--- config.mk ---
export PLATFORM = asap7
export DESIGN_NAME = repetition_ecc_pipe
export DESIGN_NICKNAME = d
export VERILOG_FILES = /design/src/rtl/repetition_ecc_pipe.sv
export SDC_FILE = /design/constraint.sdc
export NUM_CORES = 1
export LEC_CHECK = 0
export ABC_AREA = 1
export BUFFER_PORTS_ARGS = -buffer_cell BUFx2_ASAP7_75t_R
export CORE_AREA = 1.2 1.2 11.2 11.4
export CORNER = TC
export DETAILED_ROUTE_END_ITERATION = 10
export DIE_AREA = 0 0 12.4 12.6
export GPL_ROUTABILITY_DRIVEN = 0
export PLACE_DENSITY = 0.76
export SLEW_MARGIN = 20
export SYNTH_ARGS = -nofsm -noshare
export SYNTH_HDL_FRONTEND = slang
export SYNTH_SLANG_ARGS = --single-unit
--- constraint.sdc ---
# times in ps, capacitances in fF
create_clock -name clk -period 909 [get_ports clk]
set_clock_uncertainty 20 [all_clocks]
set_input_delay 136.35 -clock clk [delete_from_list [all_inputs] [get_ports clk]]
set_output_delay 136.35 -clock clk [all_outputs]
set_load 2 [all_outputs]
--- src/rtl/repetition_ecc_pipe.sv ---
// repetition_ecc_pipe: 2-stage repetition-code encoder / majority-vote decoder
// with scrub re-encode, per-beat status and saturating error statistics.
module repetition_ecc_pipe #(
  parameter int DATA_WIDTH        = 8,
  parameter int REPETITION_FACTOR = 3,
  parameter int CNT_WIDTH         = 16
) (
  input  logic                                    clk,
  input  logic                                    rst_n,
  input  logic                                    mode,
  input  logic                                    in_valid,
  output logic                                    in_ready,
  input  logic [DATA_WIDTH-1:0]                   data_in,
  input  logic [DATA_WIDTH*REPETITION_FACTOR-1:0] codeword_in,
  output logic                                    out_valid,
  input  logic                                    out_ready,
  output logic [DATA_WIDTH*REPETITION_FACTOR-1:0] codeword_out,
  output logic [DATA_WIDTH-1:0]                   data_out,
  output logic                                    error_detected,
  output logic                                    error_corrected,
  output logic                                    uncorrectable,
  output logic [$clog2(DATA_WIDTH+1)-1:0]         group_err_count,
  input  logic                                    clr_stats,
  output logic [CNT_WIDTH-1:0]                    corrected_count,
  output logic [CNT_WIDTH-1:0]                    uncorrectable_count
);
  localparam int DW = DATA_WIDTH;
  localparam int R  = REPETITION_FACTOR;
  localparam int GW = $clog2(DATA_WIDTH+1);
  localparam int OW = $clog2(REPETITION_FACTOR+1);

  typedef struct packed {
    logic [DW*R-1:0] cw;
    logic [DW-1:0]   d;
    logic            det;
    logic            cor;
    logic            unc;
    logic [GW-1:0]   gec;
  } beat_t;

  beat_t                s1_d, s1_q, s2_q;
  logic                 s1_v_q, s2_v_q, s1_adv, s2_adv, hs, tie;
  logic [DW-1:0]        dec, src;
  logic [OW-1:0]        ones;
  logic [GW-1:0]        gcnt;
  logic [CNT_WIDTH-1:0] corr_d, corr_q, unc_d, unc_q;

  assign s2_adv   = !s2_v_q || out_ready;
  assign s1_adv   = !s1_v_q || s2_adv;
  assign in_ready = s1_adv;
  assign hs       = s2_v_q && out_ready;

  // Even R: a group with exactly half ones is a tie, resolved to 0 and flagged.
  always_comb begin
    dec  = '0;
    tie  = 1'b0;
    gcnt = '0;
    ones = '0;
    s1_d = '0;
    for (int i = 0; i < DW; i++) begin
      ones = '0;
      for (int j = 0; j < R; j++) ones = ones + OW'(codeword_in[i*R+j]);
      dec[i] = 2 * int'(ones) > R;
      tie    = tie || (2 * int'(ones) == R);
      gcnt   = gcnt + GW'(ones != '0 && int'(ones) != R);
    end
    src = mode ? dec : data_in;
    for (int i = 0; i < DW; i++) s1_d.cw[i*R +: R] = {R{src[i]}};
    s1_d.d   = src;
    s1_d.gec = mode ? gcnt : '0;
    s1_d.det = mode && gcnt != '0;
    s1_d.unc = mode && tie;
    s1_d.cor = mode && gcnt != '0 && !tie;
  end

  assign corr_d = clr_stats ? '0 : (hs && s2_q.cor && !(&corr_q)) ? corr_q + 1'b1 : corr_q;
  assign unc_d  = clr_stats ? '0 : (hs && s2_q.unc && !(&unc_q)) ? unc_q + 1'b1 : unc_q;

  always_ff @(posedge clk or negedge rst_n) begin
    if (!rst_n) begin
      s1_v_q <= 1'b0;
      s1_q   <= '0;
      s2_v_q <= 1'b0;
      s2_q   <= '0;
      corr_q <= '0;
      unc_q  <= '0;
    end else begin
      if (s1_adv) s1_v_q <= in_valid;
      if (s1_adv && in_valid) s1_q <= s1_d;
      if (s2_adv) s2_v_q <= s1_v_q;
      if (s2_adv && s1_v_q) s2_q <= s1_q;
      corr_q <= corr_d;
      unc_q  <= unc_d;
    end
  end

  assign out_valid           = s2_v_q;
  assign codeword_out        = s2_q.cw;
  assign data_out            = s2_q.d;
  assign error_detected      = s2_q.det;
  assign error_corrected     = s2_q.cor;
  assign uncorrectable       = s2_q.unc;
  assign group_err_count     = s2_q.gec;
  assign corrected_count     = corr_q;
  assign uncorrectable_count = unc_q;
endmodule
Yosys cells after proc, flatten, opt, wreduce, memory -nomap -nowiden --
Cells that the tools add are included.
Cells by class: mux-type cells 5, eq/ne operators 8, reduce and logical (&&, ||, !) cells 30, add/subtract/negate cells 24, magnitude comparators 8
Operators by type and width (number):
- $mux W16 | 3
- $gt A3 B2 Y1 const B | 8
- $add A1 B1 Y2 | 9
- $reduce_bool A2 Y1 | 9
- $add A16 B1 Y16 const B | 1
- $add A2 B1 Y2 | 8
- $add A4 B1 Y4 | 4
- $ne A2 B1 Y1 const B | 8
- $reduce_and A16 Y1 | 1
- $logic_and A1 B1 Y1 | 14
- $mux W8 | 1
- $add A3 B1 Y4 | 1
- $mux W4 | 1
- $reduce_bool A4 Y1 | 1
- $add A2 B1 Y3 | 1
- $logic_not A1 Y1 | 3
- $logic_or A1 B1 Y1 | 2
Storage, ports and cells: bits in registers 104, bits of input ports 38

Depth between registers and ports, before layout --
Gate-level depths: netlist of run 1.
depth in word-level cells 13, gate-level depth with buffers 14, mapped depth without buffers 14

Worst setup path before layout of run 1 --
Ideal clock, no wire load.
path type input to register, from in codeword_in[4], to reg s1_q[3] in the netlist's numbering, arrival 464.5 ps, stages 14, path buffers 0, setup time 28.0 ps, setup slack 396.5 ps, cell sequence INVx1 -> AO21x1 -> OAI21x1 -> FAx1 -> INVx1 -> FAx1 -> INVx1 -> FAx1 -> INVx1 -> FAx1 -> INVx1 -> NAND2x1 -> OR3x1 -> OAI22x1
Between the ends: cells in the longest elaborated chain, start to end 12, elaborated cells on any way between the ends 13
RTL lines:
- start: declaration | RTL line 14 | input logic [DATA_WIDTH*REPETITION_FACTOR-1:0] codeword_in,
- $add A1 B1 Y2 (*) | RTL line 62 | for (int j = 0; j < R; j++) ones = ones + OW'(codeword_in[i*R+j]);
- $add A2 B1 Y2 (*) | RTL line 62
- $ne A2 B1 Y1 / $reduce_bool A2 Y1 (equally long branches) | RTL line 65 | gcnt = gcnt + GW'(ones != '0 && int'(ones) != R);
- $logic_and A1 B1 Y1 (*) | RTL line 65
- $add A1 B1 Y2 (*) | RTL line 65
- $add A2 B1 Y3 (*) | RTL line 65
- $add A3 B1 Y4 (*) | RTL line 65
- $add A4 B1 Y4 (*) (4 in series) | RTL line 65
- $mux W4 (*) | RTL line 70 | s1_d.gec = mode ? gcnt : '0;
- end signal: assignment | RTL line 82 | s1_q <= '0;
- end signal: assignment | RTL line 89 | if (s1_adv && in_valid) s1_q <= s1_d;
- end: declaration | RTL line 41 | beat_t s1_d, s1_q, s2_q;
Mark *: on every way between the ends. The rest lies on a longest branch, timed or not. A chain may end at the register's enable or synchronous reset.

Final worst setup path of run 1 --
from in codeword_in[4], to reg s1_q[2] in the netlist's numbering
The elaborated chain is that of the path after synthesis.

==> impl_metrics.py, run 1 <==
metrics = {
    "floorplan": {
        "dieArea_um2": 156,
        "initial_core_util": 0.485,
        "fp.dieW_um": 12.4,
        "die_h_um": 12.6,
        "fp.coreArea_um2": 99.3,
        "pin_count": 111,
        "row_count": 37,
    },
    "power_and_ir_drop": {
        "leakage_nw": 36.7,
        "power_density_nw_per_um2": 2780,
        "max-vdd-ir-drop_mv": 0.860,
    },
    "cts": {
        "clock_sinks": 44,
        "htree_levels": 2,
        "cts_buffers": 5,
        "hold_buffers": 0,
        "cts_root_buffer": "BUFx2",
        "cts-resized-gates": 0,
        "cts_buffer_depth": 2,
        "cts_tree": "done",
        "cts.clk_slew.worst_paths_ps": 38,
        "clk_latency_ps": 57,
        "cts_setup_buffers": 0,
    },
    "synthesis": {
        "synth_area_leaders": "DFFASRHQNx1 (35%), BUFx2 (7.4%), NOR2x1 (6.4%)",
        "yosysMostFrequentCell": "INVx1",
        "synth_top_area_frac": 0.347,
        "netlist_area_um2": 48.1,
        "ys_warn_count": 1,
        "dominantRegCellSynth": "DFFASRHQNx1",
        "yosys.area.top_type": "DFFASRHQNx1",
        "synthArstFlopShare": 1.00,
        "synth.avg_cell_area_um2": 0.129,
        "synth_seq_area_share": 0.347,
        "synthCells": 372,
        "yosys-top-cells-count": "INVx1 (67), BUFx2 (49), DFFASRHQNx1 (44), NOR2x1 (35), AO21x1 (32)",
        "synthDistinctLibCells": 30,
        "ys_ff_latch": 44,
    },
    "layout": {
        "syn_to_final_growth_pct": 17.5,
        "drive_above_1_share": 0.304,
        "fillers": 574,
        "post-route-cell-area_um2": 56.5,
        "finish.net_count": 523,
        "fin_cells": 555,
        "antennaDiodeCount": 0,
        "seq_area_um2": 16.7,
        "multi_input_area_um2": 24.1,
    },
    "placement": {
        "dp_hpwl_um": 721,
        "port_buffers": 93,
        "post-place-ws_ps": 346,
        "placedCellCount": 548,
        "placed_area_um2": 55.9,
    },
    "outcome": {
        "outcome": "complete, no violations",
    },
    "worst_setup_path": {
        "arrival_ps": 538,
        "critPathKind": "primary input to register",
        "path_max_fanout": 3,
        "worst_ep_required_time_ps": 943,
        "setup.worst_path.end_class": "register",
        "cp-start-kind": "primary input",
    },
    "timing": {
        "holdWs_ps": 35.8,
        "tightestPinTransition_ps": 218,
        "tns_ps": 0,
        "fin_crit_sh": 0.554,
        "setup_violations": 0,
        "max_freq_ghz": 1.98,
        "slew_violations": 0,
        "finalHoldViolCount": 0,
        "relSlewSlack": 0.317,
        "fin_ws_ps": 405,
        "rsz0062_at_grt": "no",
        "layout_min_cycle_time_ps": 504,
    },
    "drt": {
        "dr.pass1.iters": 2,
        "drt_iter0_markers": 54,
        "num_vias": 3328,
        "via_per_inst": 6.00,
        "post_drt_wl_per_cell_um": 1.58,
        "post-route-drc-count": 0,
        "drt-total-wl_um": 876,
        "postRouteAntennaNets": 0,
    },
    "global_route": {
        "grt_max_degree": 45,
        "globalRouteOverflowTotal": 0,
        "grt_pass1_wl_mm": 1.49,
        "grt_pass1_vias": 3305,
        "track_usage": 0.0708,
    },
    "job": {
        "maxCapViolCount": 0,
    },
    "min_path": {
        "holdCritPathClass": "register to register",
    },
}
flip-flops by register name, indices dropped and copies added (netlist names):
signal / count
corrected_count: 16
s1_q: 13
data_out: 8
group_err_count: 4
error_detected: 1
out_valid: 1
s1_v_q: 1
path summary, 6_finish.rpt:
check	startpoint	endpoint	slack, ps	cells after the start
setup / recovery	codeword_in[4]	s1_q[2]	405	15
hold / removal	s1_q[0]	s1_q[0]	36	1
setup reg to reg	corrected_count[0]	corrected_count[6]	481	10
hold reg to reg	s1_q[0]	s1_q[0]	36	1
max in group asynchronous	rst_n	group_err_count[0]	731	1
min in group asynchronous	rst_n	corrected_count[11]	88	1
through the flow:
stage | utilization | total power (W)
final | 0.569 | 0.000157
after global routing | 0.569 | 0.000164
after CTS | 0.569 | 0.000159
after detailed placement | 0.563 | 0.000130
after global placement | 0.560 | 0.000128
after floorplan | - | 0.000116
metal layers:
metal / wire (um) / vias up / track usage
M4: 84 / 72 / 0.0286
M1: - / 1273 / -
M5: 54 / 0 / 0.0303
M6: 0 / 0 / 0
M7: 0 / - / 0
M3: 449 / 202 / 0.146
M2: 288 / 1781 / 0.141
critical path, cell delays in order:
cell     delay [ps]
BUFx2            20
INVx1            10
AO21x1           18
OAI21x1          16
FAx1             52
INVx1            20
FAx1             45
INVx1            19
FAx1             24
INVx1            17
FAx1             53
INVx1            20
NAND2x1          17
OR3x1            35
AO32x1           32
area by class of cell:
cell class / count / area share
multi-input combinational: 204 / 0.427
tie: 61 / 0.0472
tap: 74 / 0.0382
inverter: 69 / 0.0542
clock inverter: 1 / 0.00155
timing repair buffer: 96 / 0.127
clock buffer: 6 / 0.0101
sequential: 44 / 0.295
placed cells by master (no fill, tap or decap), drive strengths merged:
cell,count
AND2,4
AND3,10
AO21,32
AO22,1
AO32,2
AOI21,11
AOI22,7
BUF,102
DFFASRHQN,44
FA,4
INV,70
NAND2,25
NAND3,19
NOR2,39
NOR3,5
OA21,12
OAI21,23
OAI22,1
OR3,9
TIEHI,44
TIELO,17
logic make-up (layout without fill, tap and decap cells):
logic type,count (synthesis),in the layout,synth area share
buf+inv,122,172,0.150
simple gates,111,111,0.287
compound gates,89,89,0.198
flops,44,44,0.347
fa+ha+maj,4,4,0.0170
other cells,2,61,0.00182
report_power, final:
part	leakage, nW	internal [W]	switching, W
registers	7.10	0.0000531	0.00000478
clock network	0.750	0.0000108	0.0000186
logic	28.9	0.0000275	0.0000425
Power figures use the tool's default switching activity.
==> run 2: changes to the inputs <==
==> constraint.sdc (replaced) <==
# times in ps, capacitances in fF
create_clock -name clk -period 490 [get_ports clk]
set_clock_uncertainty 20 [all_clocks]
set_input_delay 73.5 -clock clk [delete_from_list [all_inputs] [get_ports clk]]
set_output_delay 73.5 -clock clk [all_outputs]
set_load 2 [all_outputs]
==> impl_metrics.py, run 2 (synthesis gave the netlist of run 1 again) <==
metrics = {
    "timing": {
        "tns_ps": 0,
        "finalHoldViolCount": 0,
        "rsz0062_at_grt": "no",
        "fin_ws_ps": 58.5,
        "setup_violations": 0,
        "max_freq_ghz": 2.32,
        "tightestPinTransition_ps": 218,
        "fin_crit_sh": 0.881,
        "relSlewSlack": 0.319,
        "layout_min_cycle_time_ps": 432,
        "slew_violations": 0,
    },
    "drt": {
        "drt-total-wl_um": 872,
        "post-route-drc-count": 0,
        "postRouteAntennaNets": 0,
        "post_drt_wl_per_cell_um": 1.56,
        "via_per_inst": 5.89,
        "drt_iter0_markers": 32,
        "num_vias": 3290,
        "dr.pass1.iters": 3,
    },
    "layout": {
        "post-route-cell-area_um2": 56.9,
        "layout_commonest_cell": "BUFx2",
        "syn_to_final_growth_pct": 18.2,
        "fin_cells": 559,
        "multi_input_area_um2": 24.1,
        "seq_area_um2": 16.7,
        "antennaDiodeCount": 0,
        "finish.net_count": 526,
        "largest_reg_flops": 16,
        "fillers": 548,
        "final_util": 0.573,
        "final_cell_mix": "BUFx2 (98), INVx1 (67), DFFASRHQNx1 (44), TIEHIx1 (44), NOR2x1 (35)",
        "drive_above_1_share": 0.309,
    },
    "worst_setup_path": {
        "arrival_ps": 464,
        "path_max_fanout": 3,
        "critPathKind": "primary input to register",
        "worst_ep_required_time_ps": 523,
        "setup.worst_path.end_class": "register",
        "cp-start-kind": "primary input",
    },
    "floorplan": {
        "initial_core_util": 0.485,
        "row_count": 37,
        "fp.coreArea_um2": 99.3,
        "dieArea_um2": 156,
        "pin_count": 111,
        "fp.dieW_um": 12.4,
        "die_h_um": 12.6,
    },
    "placement": {
        "dp_hpwl_um": 727,
        "post-place-ws_ps": -3.32,
        "placed_area_um2": 56.2,
        "placedCellCount": 551,
        "port_buffers": 93,
    },
    "cts": {
        "cts-resized-gates": 0,
        "cts.clk_slew.worst_paths_ps": 42,
        "htree_levels": 2,
        "cts_tree": "done",
        "clk_latency_ps": 57,
        "cts_buffer_depth": 2,
        "cts_root_buffer": "BUFx2",
        "clock_sinks": 44,
        "cts_buffers": 5,
        "cts_setup_buffers": 0,
        "hold_buffers": 0,
    },
    "power_and_ir_drop": {
        "max-vdd-ir-drop_mv": 1.81,
        "leakage_nw": 37.1,
        "power_density_nw_per_um2": 5170,
    },
    "outcome": {
        "outcome": "complete, no violations",
    },
    "global_route": {
        "grt_max_degree": 45,
        "grt_pass1_vias": 3205,
        "track_usage": 0.0701,
        "grt_pass1_wl_mm": 1.46,
        "globalRouteOverflowTotal": 0,
    },
    "min_path": {
        "holdCritPathClass": "primary input to register",
    },
    "job": {
        "maxCapViolCount": 0,
    },
}
[run 2: changes by cell type in the layout (fill, tap and decap cells not counted)]
cell	before	now
BUFx3	1	3
BUFx10	1	0
BUFx6f	2	3
BUFx8	0	1
INVx3	1	2
INVx4	1	0
INVx5	0	1
[run 2: final cells by class]
cell class | count | share of cell area
Clock inverter | 2 | 0.00308
Sequential cell | 44 | 0.293
Multi-Input combinational cell | 204 | 0.424
Tap cell | 74 | 0.0379
Clock buffer | 6 | 0.00948
Timing Repair Buffer | 99 | 0.131
Tie cell | 61 | 0.0469
Inverter | 69 | 0.0538
[run 2: where the power goes]
group / internal, W / switching (W) / leakage, nW
sequential: 0.0000984 / 0.00000887 / 7.10
combinational: 0.0000516 / 0.0000791 / 29.3
clock: 0.0000195 / 0.0000367 / 0.784
total: 0.000169 / 0.000125 / 37.1
[run 2: stage by stage]
| stage | total power (W) | hold slack [ps] |
|---|---|---|
| after floorplan | 0.000215 | 32.3 |
| after global placement | 0.000240 | 38.9 |
| after detailed placement | 0.000242 | 39.9 |
| after CTS | 0.000296 | 6.46 |
| after global routing | 0.000306 | 4.58 |
| final | 0.000294 | 8.32 |
[run 2: worst max-delay path: stages]
cell	delay, ps
BUFx2	17
INVx1	9
AO21x1	18
OAI21x1	16
FAx1	51
INVx1	19
FAx1	44
INVx1	20
FAx1	25
INVx1	17
FAx1	51
INVx1	20
NAND2x1	17
OR3x1	35
AO32x1	32
[run 2: path summary, 6_finish.rpt]
path,startpoint,to,slack (ps),cells past startpoint
max,codeword_in[4],s1_q[2],58,15
min in group asynchronous,rst_n,corrected_count[11],24,1
max reg2reg,corrected_count[0],corrected_count[3],74,11
min reg2reg,s1_q[0],s1_q[0],37,1
min,in_valid,s1_v_q,8,2
max in group asynchronous,rst_n,corrected_count[15],380,1
[run 2: per-layer routing]
layer  wire, um  vias to the layer above  global-route usage  share of wire
M7            0                        -                   0              0
M6            0                        0                   0              0
M5           51                        0              0.0272          0.058
M4           86                       70              0.0310          0.099
M3          453                      176               0.145           0.52
M2          282                     1764               0.139           0.32
M1            -                     1280                   -              -
